[config.mk]
export PLATFORM = asap7
export DESIGN_NAME = imem_loader_flat
export DESIGN_NICKNAME = d
export VERILOG_FILES = /design/src/rtl/imem_loader_pkg.sv /design/src/rtl/imem_loader_if.sv /design/src/rtl/imem_loader_sat_counter.sv /design/src/rtl/imem_loader.sv /design/src/flat_wrapper.sv
export SDC_FILE = /design/constraint.sdc
export NUM_CORES = 1
export LEC_CHECK = 0
export BUFFER_PORTS_ARGS = -buffer_cell BUFx2_ASAP7_75t_R
export CAP_MARGIN = 20
export CORE_ASPECT_RATIO = 1.1
export CORE_MARGIN = 0.75
export CORE_UTILIZATION = 35
export CORNER = BC
export CTS_CLUSTER_DIAMETER = 15
export CTS_CLUSTER_SIZE = 30
export DETAILED_ROUTE_END_ITERATION = 10
export HOLD_SLACK_MARGIN = 3.0
export PLACE_DENSITY_LB_ADDON = 0.08
export SLEW_MARGIN = 40
export SYNTH_ARGS = -nofsm -noshare
export SYNTH_HDL_FRONTEND = slang
export SYNTH_HIERARCHICAL = 1
export SYNTH_MINIMUM_KEEP_SIZE = 0
export SYNTH_SLANG_ARGS = --single-unit
[constraint.sdc]
# times in ps, capacitances in fF
create_clock -name clk -period 220 [get_ports clk]
set_input_delay 33 -clock clk [delete_from_list [all_inputs] [get_ports clk]]
set_output_delay 33 -clock clk [all_outputs]
set_load 3 [all_outputs]
[src/rtl/imem_loader_pkg.sv]
// Shared types and default geometry for the instruction-memory loader.
package instr_pack;

    localparam int DEF_SIZE = 1024;
    localparam int DEF_AW   = 10;
    localparam int DEF_CW   = 16;
    localparam int IW       = 9;

    typedef enum logic [2:0] {
        ST_IDLE,
        ST_LOAD,
        ST_START,
        ST_RUN,
        ST_DONE
    } ldr_state_t;

endpackage

[src/rtl/imem_loader_if.sv]
// Loader word stream plus the instruction-memory write port it drives.
interface imem_loader_if
    import instr_pack::*;
#(
    parameter int AW = DEF_AW
);
    logic          ld_valid;
    logic [IW-1:0] ld_data;
    logic          ld_last;
    logic          ld_ready;
    logic          im_we;
    logic [AW-1:0] im_addr;
    logic [IW-1:0] im_wdata;

    modport master (
        output ld_valid, ld_data, ld_last,
        input  ld_ready, im_we, im_addr, im_wdata
    );

    modport slave (
        input  ld_valid, ld_data, ld_last,
        output ld_ready, im_we, im_addr, im_wdata
    );
endinterface

[src/rtl/imem_loader_sat_counter.sv]
// Up-counter with synchronous clear that sticks at all-ones instead of wrapping.
module sat_counter #(
    parameter int W = 16
) (
    input  logic         clk,
    input  logic         reset_n,
    input  logic         clr,
    input  logic         en,
    output logic [W-1:0] cnt
);
    logic [W-1:0] cnt_q;
    logic [W-1:0] cnt_d;

    always_comb begin
        cnt_d = cnt_q;
        if (clr) begin
            cnt_d = '0;
        end else if (en && (cnt_q != '1)) begin
            cnt_d = cnt_q + W'(1);
        end
    end

    always_ff @(posedge clk) begin
        if (!reset_n) begin
            cnt_q <= '0;
        end else begin
            cnt_q <= cnt_d;
        end
    end

    assign cnt = cnt_q;
endmodule

[src/rtl/imem_loader.sv]
// Streams a program into instruction memory, then releases the CPU and
// times its run until it reports completion.
module imem_loader
    import instr_pack::*;
#(
    parameter int SIZE = DEF_SIZE,
    parameter int AW   = DEF_AW,
    parameter int CW   = DEF_CW
) (
    input  logic          clk,
    input  logic          reset_n,
    input  logic          go,
    input  logic          cpu_done,
    imem_loader_if.slave  ldr,
    output logic          cpu_hold,
    output logic          cpu_start,
    output logic          busy,
    output logic          done,
    output logic          err,
    output logic [AW:0]   prog_len,
    output logic [CW-1:0] run_cycles
);
    ldr_state_t    state_q;
    logic [AW-1:0] ptr_q;
    logic [AW:0]   prog_len_q;
    logic          err_q;
    logic          ld_ready_q;
    logic          cpu_start_q;
    logic          cpu_hold_q;
    logic          busy_q;
    logic          done_q;

    logic          go_acc;
    logic          xfer;
    logic          at_end;

    // Qualify with reset_n so nothing leaks out while reset is held low.
    assign ldr.ld_ready = ld_ready_q & reset_n;
    assign xfer         = ldr.ld_valid & ldr.ld_ready;
    assign ldr.im_we    = xfer;
    assign ldr.im_addr  = ptr_q;
    assign ldr.im_wdata = ldr.ld_data;
    assign at_end       = (ptr_q == AW'(SIZE - 1));

    assign go_acc = go && reset_n && ((state_q == ST_IDLE) || (state_q == ST_DONE));

    always_ff @(posedge clk) begin
        if (!reset_n) begin
            state_q     <= ST_IDLE;
            ptr_q       <= '0;
            prog_len_q  <= '0;
            err_q       <= 1'b0;
            ld_ready_q  <= 1'b0;
            cpu_start_q <= 1'b0;
            cpu_hold_q  <= 1'b1;
            busy_q      <= 1'b0;
            done_q      <= 1'b0;
        end else begin
            case (state_q)
                ST_IDLE, ST_DONE: begin
                    if (go) begin
                        state_q    <= ST_LOAD;
                        ptr_q      <= '0;
                        prog_len_q <= '0;
                        err_q      <= 1'b0;
                        ld_ready_q <= 1'b1;
                        busy_q     <= 1'b1;
                        done_q     <= 1'b0;
                    end
                end
                ST_LOAD: begin
                    if (xfer) begin
                        prog_len_q <= prog_len_q + (AW+1)'(1);
                        // The pointer parks on the last slot rather than wrapping.
                        if (!at_end) begin
                            ptr_q <= ptr_q + AW'(1);
                        end
                        if (ldr.ld_last) begin
                            state_q     <= ST_START;
                            ld_ready_q  <= 1'b0;
                            cpu_start_q <= 1'b1;
                            cpu_hold_q  <= 1'b0;
                        end else if (at_end) begin
                            state_q    <= ST_DONE;
                            ld_ready_q <= 1'b0;
                            err_q      <= 1'b1;
                            busy_q     <= 1'b0;
                            done_q     <= 1'b1;
                        end
                    end
                end
                ST_START: begin
                    state_q     <= ST_RUN;
                    cpu_start_q <= 1'b0;
                end
                ST_RUN: begin
                    if (cpu_done) begin
                        state_q    <= ST_DONE;
                        cpu_hold_q <= 1'b1;
                        busy_q     <= 1'b0;
                        done_q     <= 1'b1;
                    end
                end
                default: begin
                    state_q <= ST_IDLE;
                end
            endcase
        end
    end

    sat_counter #(
        .W (CW)
    ) u_run_cnt (
        .clk     (clk),
        .reset_n (reset_n),
        .clr     (go_acc),
        .en      (state_q == ST_RUN),
        .cnt     (run_cycles)
    );

    assign cpu_start = cpu_start_q & reset_n;
    assign cpu_hold  = cpu_hold_q | ~reset_n;
    assign busy      = busy_q & reset_n;
    assign done      = done_q & reset_n;
    assign err       = err_q;
    assign prog_len  = prog_len_q;
endmodule

[src/flat_wrapper.sv]
// flat-port wrapper written by rule: the top's interface ports become plain ports
module imem_loader_flat import instr_pack::*;
#(
    parameter int SIZE = DEF_SIZE,
    parameter int AW   = DEF_AW,
    parameter int CW   = DEF_CW
)
  (clk, reset_n, go, cpu_done, cpu_hold, cpu_start, busy, done, err, prog_len, run_cycles, ldr_ld_valid, ldr_ld_data, ldr_ld_last, ldr_ld_ready, ldr_im_we, ldr_im_addr, ldr_im_wdata);
  imem_loader_if #(.AW(AW)) ldr_i ();
  input  logic clk;
  input  logic reset_n;
  input  logic go;
  input  logic cpu_done;
  output logic cpu_hold;
  output logic cpu_start;
  output logic busy;
  output logic done;
  output logic err;
  output logic [AW:0] prog_len;
  output logic [CW-1:0] run_cycles;
  input wire logic [$bits(ldr_i.ld_valid)-1:0] ldr_ld_valid;
  input wire logic [$bits(ldr_i.ld_data)-1:0] ldr_ld_data;
  input wire logic [$bits(ldr_i.ld_last)-1:0] ldr_ld_last;
  output wire logic [$bits(ldr_i.ld_ready)-1:0] ldr_ld_ready;
  output wire logic [$bits(ldr_i.im_we)-1:0] ldr_im_we;
  output wire logic [$bits(ldr_i.im_addr)-1:0] ldr_im_addr;
  output wire logic [$bits(ldr_i.im_wdata)-1:0] ldr_im_wdata;
  assign ldr_i.ld_valid = ldr_ld_valid;
  assign ldr_i.ld_data = ldr_ld_data;
  assign ldr_i.ld_last = ldr_ld_last;
  assign ldr_ld_ready = ldr_i.ld_ready;
  assign ldr_im_we = ldr_i.im_we;
  assign ldr_im_addr = ldr_i.im_addr;
  assign ldr_im_wdata = ldr_i.im_wdata;
  imem_loader #(.SIZE(SIZE), .AW(AW), .CW(CW)) u_core (.clk(clk), .reset_n(reset_n), .go(go), .cpu_done(cpu_done), .ldr(ldr_i), .cpu_hold(cpu_hold), .cpu_start(cpu_start), .busy(busy), .done(done), .err(err), .prog_len(prog_len), .run_cycles(run_cycles));
endmodule
# --- Yosys cells after proc, flatten, opt, wreduce, memory -nomap -nowiden ---
# Cells that the tools add are included.
op_classes:
  addsub: 3
  eq_ne: 14
  muxes: 35
  n_bitwise: 7
  reduce_logical: 19
ops:
  columns: ["cell", "count"]
  rows:
  - ["$mux 10", 3]
  - ["$mux 11", 2]
  - ["$pmux 11 s2", 1]
  - ["$pmux 10 s2", 1]
  - ["$add 16x1->16 const B", 1]
  - ["$mux 1", 16]
  - ["$ne 16x16->1 const B", 1]
  - ["$reduce_and 4->1", 4]
  - ["$mux 3", 5]
  - ["$ne 2x2->1 const B", 6]
  - ["$pmux 3 s4", 1]
  - ["$add 11x1->11 const B", 1]
  - ["$add 10x1->10 const B", 1]
  - ["$eq 10x10->1 const B", 1]
  - ["$pmux 1 s2", 4]
  - ["$eq 3x2->1 const B", 2]
  - ["$pmux 1 s3", 2]
  - ["$reduce_and 3->1", 2]
  - ["$reduce_and 6->1", 1]
  - ["$reduce_bool 2->1", 3]
  - ["$and 1x1->1", 5]
  - ["$reduce_and 5->1", 1]
  - ["$reduce_or 2->1", 2]
  - ["$eq 3x1->1 const B", 1]
  - ["9 further kinds", 11]
totals:
  regBits: 46
  input_bits: 15
  output_inout_bits: 53
  wordCells: 88

# --- Longest topological paths before layout ---
# Gate-level depths: netlist of the first run.
depth:
  ltp_word: 5
  ltp_mapped: 8
  mapped_depth_nobuf: 6

# --- Hierarchy ---
# Netlist of the first run, hierarchy kept.
by_module_without_submodules:
  columns: ["mod", "instances", "cells_per_inst", "area_per_inst_um2", "seq_area_each_um2"]
  rows:
  - ["imem_loader", 1, 211, 24.917, 8.748]
  - ["sat_counter", 1, 101, 13.180, 4.666]

# --- Least setup slack after synthesis of the first run ---
# OpenSTA, ideal clock, no wires.
synth_path:
  kind: "reg-to-reg"
  from: "register u_core.state_q[0]"
  to: "register u_core.u_run_cnt.cnt_q[9], in the netlist u_core/u_run_cnt/cnt[9]"
  arrival_time_ps: 207.7
  path_slack_ps: 2.2
  path_stages_with_launch: 9
  path_buffers: 2
  synth_period_minus_slack_ps: 217.8
  path_cell_list: "DFFHQNx1 > BUFx2 > INVx1 > AND3x1 > BUFx2 > INVx1 > OR2x2 > OR5x1 > OA211x2"
synth_between:
  elab_chain_len: 4
  elab_cells_between_ends: 7
  classes_between: "eq/ne: 2; reduce/logical: 5"
synth_lines:
  columns: ["element", "line_no", "text"]
  rows:
  - ["from (decl)", "imem_loader.sv:23", "ldr_state_t state_q;"]
  - ["from (signal assigned)", "imem_loader.sv:49", "state_q <= ST_IDLE;"]
  - ["from (signal assigned)", "imem_loader.sv:62", "state_q <= ST_LOAD;"]
  - ["from (signal assigned)", "imem_loader.sv:79", "state_q <= ST_START;"]
  - ["$eq 3x3->1 / $logic_not 3->1 (equally long branches)", "imem_loader.sv:45", "assign go_acc = go && reset_n && ((state_q == ST_IDLE) || (state_q == ST_DONE));"]
  - ["$logic_or 1x1->1", "imem_loader.sv:45", null]
  - ["$logic_and 1x1->1", "imem_loader.sv:45", null]
  - ["$reduce_or 2->1 (no line)", null, null]
  - ["to (signal assigned)", "imem_loader_sat_counter.sv:27", "cnt_q <= cnt_d;"]
  - ["to (decl)", "imem_loader_sat_counter.sv:11", "logic [W-1:0] cnt_q;"]
# Parallel ways exist; a longest one is shown, timed or not.
# A chain may end at the register's enable or synchronous reset.

# --- Worst setup path after layout of the first run ---
layout_path:
  from: "register u_core.ptr_q[5], in the netlist u_core/ldr.im_addr[5]"
  to: "register u_core.ptr_q[2], in the netlist u_core/ldr.im_addr[2]"
layout_between:
  elab_chain_len: 3
layout_lines:
  columns: ["element", "line_no", "text"]
  rows:
  - ["from (decl)", "imem_loader.sv:24", "logic [AW-1:0] ptr_q;"]
  - ["from (signal assigned)", "imem_loader.sv:76", "ptr_q <= ptr_q + AW'(1);"]
  - ["$eq 10x10->1", "imem_loader.sv:43", "assign at_end = (ptr_q == AW'(SIZE - 1));"]
  - ["$ne 2x2->1 (no line)", null, null]
  - ["$reduce_and 4->1 (no line)", null, null]
# Every way passes these cells.

==> results of run 1 <==
## cells by family (layout without fill, tap and decap cells)
logic type	count (synthesis)	in the layout	share of synthesized area
compound gates	76	76	0.231
xor+xnor	1	1	0.00421
buf+inv	73	131	0.105
flops	46	46	0.352
simple gates	116	116	0.308
## sequential cells by signal (all words and copies together) (netlist names)
| register | flops |
|---|---|
| u_core/err | 1 |
| u_core/done_q | 1 |
| u_core/cpu_start_q | 1 |
| u_core/ld_ready_q | 1 |
| u_core/ldr.im_addr | 10 |
| u_core/busy_q | 1 |
| u_core/prog_len | 11 |
| u_core/state_q | 3 |
| u_core/u_run_cnt/cnt | 16 |
| u_core/cpu_hold_q | 1 |
## report_power, final
| group | leakage [nW] | internal (W) | switching [W] |
|---|---|---|---|
| sequential | 7.53 | 0.000324 | 0.00000426 |
| combinational | 20.8 | 0.0000418 | 0.0000658 |
| clock | 0.565 | 0.0000706 | 0.000109 |
| total | 28.9 | 0.000436 | 0.000179 |
## stage by stage
step	area, µm²	power, W	std cells
global route	44.9	0.000637	450
CTS	44.9	0.000621	450
detailed placement	44.2	0.000449	442
finish	44.9	0.000615	450
floorplan	38.1	0.000430	312
global placement	44.2	0.000450	442
## metal layers
| layer | vias to the layer above | GRT usage | part of all wire |
|---|---|---|---|
| M7 | - | 0 | 0 |
| M6 | 0 | 0.00175 | 0.0012 |
| M5 | 8 | 0.0226 | 0.039 |
| M4 | 45 | 0.0233 | 0.068 |
| M3 | 122 | 0.131 | 0.44 |
| M2 | 1553 | 0.169 | 0.45 |
| M1 | 1203 | - | - |
## worst min-delay path by stage
stage	end	slack (ps)	cells past startpoint
after floorplan	u_core/state_q[0]	36	2
after global placement	u_core/prog_len[9]	39	1
after detailed placement	u_core/prog_len[9]	39	1
after CTS	u_core/state_q[0]	7	3
after global routing	u_core/state_q[0]	6	3
final	u_core/state_q[0]	7	3
## placed cells by master, fill, tap and decap left out, types with 4 or more instances in the layout
master / count
DFFHQNx1: 46
INVx1: 53
AND2x2: 12
OAI21x1: 9
AOI211x1: 4
OA21x2: 12
OR4x1: 10
NOR2x1: 14
BUFx3: 21
AND5x1: 5
NAND2x1: 11
BUFx2: 49
BUFx4: 5
AND3x1: 18
OR2x2: 6
OR3x1: 12
AO21x1: 19
AND4x2: 4
OA211x2: 16
OR4x2: 6
AOI21x1: 4
## worst reg2reg max path, delay by kind of cell, from the launching register on
kind	cells	stage delay, ps
AO/OA/AOI/OAI	2	55
flip-flops	1	51
AND/OR/NAND/NOR	3	105
## area by class of cell
type | count | area, µm² | share of cell area
Clock buffer | 6 | 0.627 | 0.0140
Clock inverter | 2 | 0.146 | 0.00324
Inverter | 53 | 2.32 | 0.0516
Multi-Input combinational cell | 193 | 20.7 | 0.460
Sequential cell | 46 | 13.4 | 0.299
Tap cell | 80 | 2.33 | 0.0519
Timing Repair Buffer | 70 | 5.41 | 0.120
==> run_results.csv, run 1 <==
group,metric,value,unit
setup_path,cp_slowest_cell,"DFFHQNx1",
clock_tree,cts_tree,"done",
setup_path,critPathTopFamily,"simple AND/OR/NAND/NOR gates",
routing,vias,2931,
global_route,first_global_vias,2752,
timing,finClkSkew,3.12,ps
logic_synthesis,yosysTopAreaCell,"DFFHQNx1",
setup_path,rr_worst_depth,5,
timing,slew_headroom,0.810,
setup_path,worst-setup-path-type,"flip-flop to flip-flop",
setup_path,crit_start,"u_core/ldr.im_addr[5]",
clock_tree,cts_buffers,5,
routing,via_per_inst,6.51,
setup_path,cp_max_fo,9,
pwr,vdd_drop_max,0.00408,V
final_layout,post-route-util,0.419,
setup_path,r2r-start,"u_core/ldr.im_addr[5]",
routing,drtAntennaViolNets,0,
outcome,outcome,"complete, no violations",
setup_path,required,264,ps
placement,globalplace.congestion,0.531,
logic_synthesis,async_reset_ff_frac,0,
logic_synthesis,syn-cell-area,38.1,µm²
final_layout,fillers,570,
logic_synthesis,syn-num-nets,327,
pwr,p_per_area,13700,nW/µm²
global_route,grt_max_degree,15,
timing,finalCriticalPeriod,210,ps
routing,wl_per_cell,1.80,µm
logic_synthesis,syn_avg_cell_area,0.122,µm²
pwr,leakage,28.9,nW
logic_synthesis,synth_top_area_share,0.352,
timing,finalCritPeriodShare,0.953,
global_route,grt_overflow,0,
min_path,min_path_type,"primary input to flip-flop",
setup_path,cpPeakStageDelay,51,ps
routing,detail_route.first_pass.iterations,3,
floorplan,boundaryPins,68,
timing,rsz0062_at_grt,"no",
floorplan,rows,40,
setup_path,cp_num_buf_inv,0,
floorplan,start_util,0.355,
routing,route.detailed.drc,0,
timing,max_freq,4770,MHz
setup_path,cp.arrival,254,ps
setup_path,rrSetupSlack,10,ps
setup_path,critPathCaptureType,"flip-flop",
floorplan,core,107,µm²
logic_synthesis,yosys-top-cells-count,"53 x INVx1, 46 x DFFHQNx1, 19 x AO21x1",
clock_tree,hold_buffers,0,
placement,hpwl,639,µm
routing,m4_wirelength,55,µm
setup_path,cp.depth,5,
routing,wl_m2,362,µm
routing,m3_length,360,µm
clock_tree,cts_setup_buffers,0,
logic_synthesis,synth.most_common_cell,"INVx1",
final_layout,layout-drive-gt1-share,0.389,
clock_tree,clk_pin_slew,20,ps
final_layout,antennaDiodeCount,0,
logic_synthesis,synth_ff_type,"DFFHQNx1",
global_route,track_usage,0.0708,
job,cap_viol_max_count,0,
logic_synthesis,yosysUniqueCellTypes,36,
setup_path,worstReg2RegEnd,"u_core/ldr.im_addr[2]",
logic_synthesis,yosysWarnings,34,
clock_tree,clockBufferDepth,2,
timing,tightest_slew,60.7,ps
timing,holdWs,7.43,ps
setup_path,cp_cell_sequence,"OR4x1 > OR4x2 > AND3x2 > OA211x2 > AO221x2",
floorplan,dieHeight,12.4,µm
logic_synthesis,seq_area_frac_synth,0.352,
placement,pre_cts_ws,5.85,ps
clock_tree,post_cts_resized,0,
floorplan,die_w,11.4,µm
logic_synthesis,yosys_register_bits,46,
min_path,holdCritStartpoint,"go",
setup_path,critPathCapture,"u_core/ldr.im_addr[2]",
clock_tree,clock_latency,44,ps
clock_tree,h-tree-depth,2,
logic_synthesis,yosys-top-cells-area,"DFFHQNx1 35%, INVx1 6.1%, OA211x2 4.9%",
floorplan,dieArea,142,µm²
setup_path,startpoint_type,"flip-flop",
timing,setup_slack,10.4,ps
clock_tree,clock-sinks,46,
timing,tns,0,ps
routing,wl,811,µm
timing,final-hold-violation-count,0,
logic_synthesis,postSynthCellCount,312,
placement,portBuffers,49,
timing,setup_viol,0,
routing,first_iter_violations,70,
clock_tree,root_buffer,"BUFx4",
final_layout,area_growth,17.9,%
global_route,grt_pass1_wl,1320,µm
final_layout,nNetsFinal,384,
timing,finalMaxSlewViolations,0,
Note: power is estimated with default switching activity, not from simulation.
==> run 2: changes to the inputs <==
CORE_ASPECT_RATIO = not set   (was 1.1)
CORE_MARGIN = not set   (was 0.75)
==> run 2 against run 1 <==
Non-clock buffer count rose by 7. Critical path depth unchanged. Routed wire length increased by 2.7%. First-iteration DRC count rose by 11%. Final area up 0.45%. Critical path type unchanged. Critical endpoint unchanged. Largest cell class unchanged.
==> run_results.csv, run 2 (synthesis gave the netlist of run 1 again) <==
group,metric,value,unit
placement,pre_cts_ws,8.48,ps
placement,globalplace.congestion,0.510,
floorplan,dieHeight,12.4,µm
clock_tree,clockBufferDepth,2,
floorplan,rows,38,
final_layout,antennaDiodeCount,0,
global_route,grt_overflow,0,
setup_path,cp_cell_sequence,"OR4x1 > OR4x2 > AND3x2 > OA211x2 > AO221x2",
clock_tree,clk_pin_slew,30,ps
clock_tree,post_cts_resized,0,
routing,via_per_inst,6.60,
clock_tree,h-tree-depth,2,
setup_path,startpoint_type,"flip-flop",
timing,finalMaxSlewViolations,0,
floorplan,start_util,0.358,
timing,finalCritPeriodShare,0.944,
final_layout,stdcell_count,451,
setup_path,critPathCaptureType,"flip-flop",
setup_path,worst-setup-path-type,"flip-flop to flip-flop",
min_path,min_path_type,"primary input to flip-flop",
clock_tree,clock-sinks,46,
clock_tree,hold_buffers,0,
floorplan,die_w,12.4,µm
timing,slew_headroom,0.819,
pwr,p_per_area,12800,nW/µm²
final_layout,final_common_cell,"BUFx2",
timing,rsz0062_at_grt,"no",
final_layout,layout-drive-gt1-share,0.397,
routing,wl,833,µm
placement,hpwl,645,µm
final_layout,mostFrequentLayoutCells,"54 x BUFx2, 53 x INVx1, 46 x DFFHQNx1, 28 x BUFx3, 19 x AO21x1",
floorplan,boundaryPins,68,
routing,vias,2975,
pwr,p_switching,0.000169,W
routing,wl_per_cell,1.85,µm
pwr,p_int,0.000409,W
timing,finClkSkew,4.11,ps
global_route,track_usage,0.0672,
pwr,sw_frac_of_total,0.292,
routing,route.detailed.drc,0,
setup_path,cpPeakStageDelay,45,ps
final_layout,nNetsFinal,391,
routing,first_iter_violations,78,
clock_tree,cts_tree,"done",
routing,detail_route.first_pass.iterations,4,
setup_path,required,264,ps
timing,max_freq,4820,MHz
setup_path,crit_start,"u_core/ldr.im_addr[1]",
placement,dp.cells,445,
pwr,vdd_drop_max,0.00396,V
timing,tightest_slew,57.9,ps
global_route,first_global_vias,2791,
timing,tns,0,ps
timing,holdWs,10.2,ps
pwr,power_frac_clock,0.244,
setup_path,cp_max_fo,9,
timing,finalCriticalPeriod,208,ps
job,cap_viol_max_count,0,
clock_tree,cts_setup_buffers,0,
routing,drtAntennaViolNets,0,
global_route,grt_pass1_wl,1330,µm
min_path,holdCritStartpoint,"go",
setup_path,r2r-start,"u_core/ldr.im_addr[1]",
clock_tree,root_buffer,"BUFx2",
setup_path,cp.arrival,251,ps
setup_path,cp_slowest_cell,"OR4x2",
timing,setup_slack,12.4,ps
global_route,grt_max_degree,15,
pwr,power_frac_comb,0.189,
final_layout,post-route-util,0.424,
outcome,outcome,"complete, no violations",
clock_tree,clock_latency,41,ps
floorplan,dieArea,155,µm²
clock_tree,cts_buffers,5,
pwr,leakage,29.6,nW
final_layout,largest_reg_flops,16,
final_layout,area_growth,18.5,%
floorplan,core,106,µm²
placement,portBuffers,49,
timing,final-hold-violation-count,0,
timing,setup_viol,0,
pwr,seqPwrFrac,0.568,
## run 2: layout make-up
cell class,instances,area (µm²)
clock buffer,6,0.481
fill,582,61.2
inverter,53,2.32
multi-input combinational,193,20.7
sequential,46,13.4
tap,76,2.22
timing repair buffer,77,6.02
## run 2: stage by stage
step,total power (W),cell area [µm²]
after floorplan,0.000430,38.1
after global placement,0.000452,44.7
after detailed placement,0.000451,44.7
after CTS,0.000583,45.1
after global routing,0.000597,45.1
final,0.000579,45.1
## run 2: power by group through the flow
stage,combinational [W],clock [W],sequential [W]
floorplan,0.0000887,0,0.000341
global route,0.000116,0.000152,0.000329
CTS,0.000110,0.000144,0.000328
global placement,0.000111,0,0.000341
finish,0.000109,0.000141,0.000328
detailed placement,0.000110,0,0.000341
## run 2: final timing paths
path / to / cells after the start / slack (ps)
max: u_core/ldr.im_addr[2] / 5 / 12
min: u_core/state_q[0] / 3 / 10
max reg2reg: u_core/ldr.im_addr[2] / 5 / 12
min reg2reg: u_core/prog_len[9] / 1 / 40
## run 2: routing by layer
layer,up-vias,track usage,wire length (µm)
M1,1215,-,-
M2,1599,0.174,388
M3,108,0.115,351
M4,47,0.0197,57
M5,6,0.0220,34
M6,0,0.00124,0
M7,-,0,0
## run 2: critical path: cells and delay by family, from the launching register on
kind / cells / cell delay, ps
AND/OR/NAND/NOR: 3 / 111
flip-flops: 1 / 42
AO/OA/AOI/OAI: 2 / 54
==> run 3: changes to the inputs <==
SYNTH_HIERARCHICAL = not set   (was 1)
SYNTH_MINIMUM_KEEP_SIZE = not set   (was 0)
==> run 3 against run 2 <==
First-iteration DRC count fell by 18%. Routed wire length fell by 5.5%. Cell count fell by 1.8%. Non-clock buffer count fell by 5. Die area fell by 2.6%. Clock power rose by 30%. Register-to-register slack barely moved. Core utilization rose by 0.74 points. Final area fell by 2.5%. Critical path type unchanged. Largest cell class unchanged.
==> run_results.csv, run 3 <==
group,metric,value,unit
outcome,outcome,"complete, no violations",
floorplan,boundaryPins,68,
logic_synthesis,postSynthCellCount,309,
pwr,p_int,0.000452,W
setup_path,cp.arrival,239,ps
setup_path,crit_top_cell,"OR5x1",
pwr,sw_frac_of_total,0.286,
setup_path,rr_worst_depth,5,
routing,m4_wirelength,63,µm
setup_path,required,251,ps
pwr,seqPwrFrac,0.521,
logic_synthesis,yosys_register_bits,46,
floorplan,start_util,0.362,
logic_synthesis,syn_avg_cell_area,0.119,µm²
final_layout,antennaDiodeCount,0,
global_route,grt_overflow,0,
setup_path,cpPeakStageDelay,51,ps
routing,m3_length,351,µm
final_layout,fillers,558,
final_layout,mostFrequentLayoutCells,"55 x BUFx2, 52 x INVx1, 46 x DFFHQNx1, 24 x AND3x1, 22 x BUFx3",
logic_synthesis,yosysUniqueCellTypes,32,
floorplan,dieArea,151,µm²
final_layout,layout-drive-gt1-share,0.355,
setup_path,cp_max_fo,5,
timing,finalMaxSlewViolations,0,
clock_tree,clock-sinks,46,
logic_synthesis,seq_area_frac_synth,0.363,
final_layout,regArea,13.4,µm²
clock_tree,clk_pin_slew,31,ps
setup_path,cp_cell_sequence,"OR4x1 > OR5x1 > OR5x1 > OR2x2 > AOI21x1",
setup_path,worstReg2RegEnd,"u_core.u_run_cnt.cnt[15]",
timing,tns,0,ps
logic_synthesis,syn-num-nets,324,
logic_synthesis,syn-cell-area,36.9,µm²
timing,max_freq,4820,MHz
pwr,power_frac_comb,0.191,
clock_tree,hold_buffers,0,
timing,tightest_slew,58.0,ps
routing,wl_m2,340,µm
global_route,grt_max_degree,15,
clock_tree,cts_buffers,5,
clock_tree,root_buffer,"BUFx2",
timing,slew_headroom,0.819,
logic_synthesis,synth_ff_type,"DFFHQNx1",
routing,wl,787,µm
floorplan,dieHeight,12.3,µm
pwr,vdd_drop_max,0.00325,V
timing,setup_slack,12.4,ps
pwr,power_frac_clock,0.288,
placement,globalplace.congestion,0.510,
pwr,fin_total_pwr,0.000633,W
logic_synthesis,yosys-top-cells-area,"DFFHQNx1 36%, INVx1 6.2%, AND3x1 5.7%",
routing,wl_per_cell,1.78,µm
routing,route.detailed.drc,0,
routing,via_per_inst,6.54,
setup_path,critPathCaptureType,"flip-flop",
timing,setup_viol,0,
final_layout,post-route-util,0.432,
clock_tree,h-tree-depth,2,
logic_synthesis,synth_top_area_share,0.363,
pwr,p_switching,0.000181,W
placement,pre_cts_ws,13.7,ps
placement,hpwl,612,µm
pwr,p_per_area,14400,nW/µm²
global_route,track_usage,0.0654,
setup_path,worst-setup-path-type,"flip-flop to flip-flop",
pwr,leakage,28.2,nW
final_layout,largest_reg_flops,16,
final_layout,final_common_cell,"BUFx2",
logic_synthesis,yosys-top-cells-count,"52 x INVx1, 46 x DFFHQNx1, 24 x AND3x1",
floorplan,die_w,12.3,µm
routing,detail_route.first_pass.iterations,2,
routing,vias,2899,
logic_synthesis,async_reset_ff_frac,0,
final_layout,fin_area,44.0,µm²
routing,drtAntennaViolNets,0,
timing,rsz0062_at_grt,"no",
timing,finClkSkew,3.71,ps
logic_synthesis,yosysWarnings,1,
clock_tree,post_cts_resized,0,
setup_path,startpoint_type,"flip-flop",
routing,first_iter_violations,64,
placement,portBuffers,49,
job,cap_viol_max_count,0,
global_route,first_global_vias,2728,
clock_tree,cts_setup_buffers,0,
timing,finalCriticalPeriod,208,ps
final_layout,multi_input_area,19.7,µm²
setup_path,cp_slowest_cell,"DFFHQNx1",
timing,final-hold-violation-count,0,
setup_path,r2r-start,"u_core.u_run_cnt.cnt[1]",
min_path,holdCritStartpoint,"reset_n",
logic_synthesis,synth.most_common_cell,"INVx1",
setup_path,rrSetupSlack,12,ps
global_route,grt_pass1_wl,1280,µm
min_path,min_path_cells,3,
logic_synthesis,yosysTopAreaCell,"DFFHQNx1",
floorplan,rows,37,
timing,finalCritPeriodShare,0.943,
final_layout,nNetsFinal,383,
min_path,whs_endpoint,"u_core.cpu_hold_q",
final_layout,area_growth,19.2,%
min_path,min_path_type,"primary input to flip-flop",
clock_tree,cts_tree,"done",
placement,postPlaceCellArea,43.2,µm²
floorplan,core,102,µm²
clock_tree,clock_latency,41,ps
clock_tree,clockBufferDepth,2,
[run 3: cell count changes after synthesis, sizes merged, moves of 3 or more]
cell,change
AND3,+4
AND5,-5
AO21,-4
AO221,-3
AOI211,-3
AOI221,-3
NAND2,+3
OA211,-7
OAI22,-3
OR3,+7
OR5,+9
XNOR2,+3
[run 3: area by class of cell]
cell class | count | share of cell area
Tap cell | 74 | 0.0490
Multi-Input combinational cell | 191 | 0.448
Sequential cell | 46 | 0.305
Inverter | 52 | 0.0517
Timing Repair Buffer | 72 | 0.128
Clock buffer | 8 | 0.0179
[run 3: power by group through the flow]
| stage | registers [W] | logic [W] | clock network (W) |
|---|---|---|---|
| 6_report | 0.000329 | 0.000121 | 0.000183 |
| 5_1_grt | 0.000330 | 0.000127 | 0.000194 |
| 4_1_cts | 0.000330 | 0.000121 | 0.000185 |
| 3_5_place_dp | 0.000342 | 0.000121 | 0 |
| 3_3_place_gp | 0.000342 | 0.000122 | 0 |
| 2_1_floorplan | 0.000343 | 0.0000974 | 0 |
[run 3: how the worst max path moves through the flow]
stage | from | to | slack (ps) | cells after the start
2_1_floorplan | u_core.u_run_cnt.cnt[2] | u_core.u_run_cnt.cnt[14] | 13 | 5
3_3_place_gp | u_core.u_run_cnt.cnt[3] | u_core.u_run_cnt.cnt[10] | 15 | 5
3_5_place_dp | u_core.u_run_cnt.cnt[1] | u_core.u_run_cnt.cnt[10] | 14 | 5
4_1_cts | u_core.u_run_cnt.cnt[1] | u_core.u_run_cnt.cnt[15] | 12 | 5
5_1_grt | u_core.u_run_cnt.cnt[1] | u_core.u_run_cnt.cnt[15] | 5 | 5
6_report | u_core.u_run_cnt.cnt[1] | u_core.u_run_cnt.cnt[15] | 12 | 5
[run 3: metal layers]
| metal | vias up | GRT usage | part of all wire |
|---|---|---|---|
| M3 | 133 | 0.119 | 0.45 |
| M4 | 47 | 0.0239 | 0.080 |
| M1 | 1182 | - | - |
| M7 | - | 0 | 0 |
| M6 | 0 | 0.000839 | 0 |
| M5 | 4 | 0.0198 | 0.038 |
| M2 | 1533 | 0.158 | 0.43 |
[run 3: critical path, delay by kind of cell (launching register included)]
kind	cells	cell delay (ps)
AO/OA/AOI/OAI	1	9
AND/OR/NAND/NOR	4	137
flip-flops	1	51
[run 3: logic make-up (layout without fill, tap and decap cells)]
kind of cell,count (synthesis),count (layout),synth area share
and+or+nand+nor,127,127,0.326
buffers and inverters,72,132,0.102
AOI/OAI and AO/OA,60,60,0.191
DFF,46,46,0.363
xor gates and xnor gates,4,4,0.0178
[run 3: metrics by stage]
step           hold WS, ps  cells
2_1_floorplan         35.3    309
3_3_place_gp          36.3    435
3_5_place_dp          37.5    435
4_1_cts               15.2    443
5_1_grt               15.4    443
6_report              16.5    443
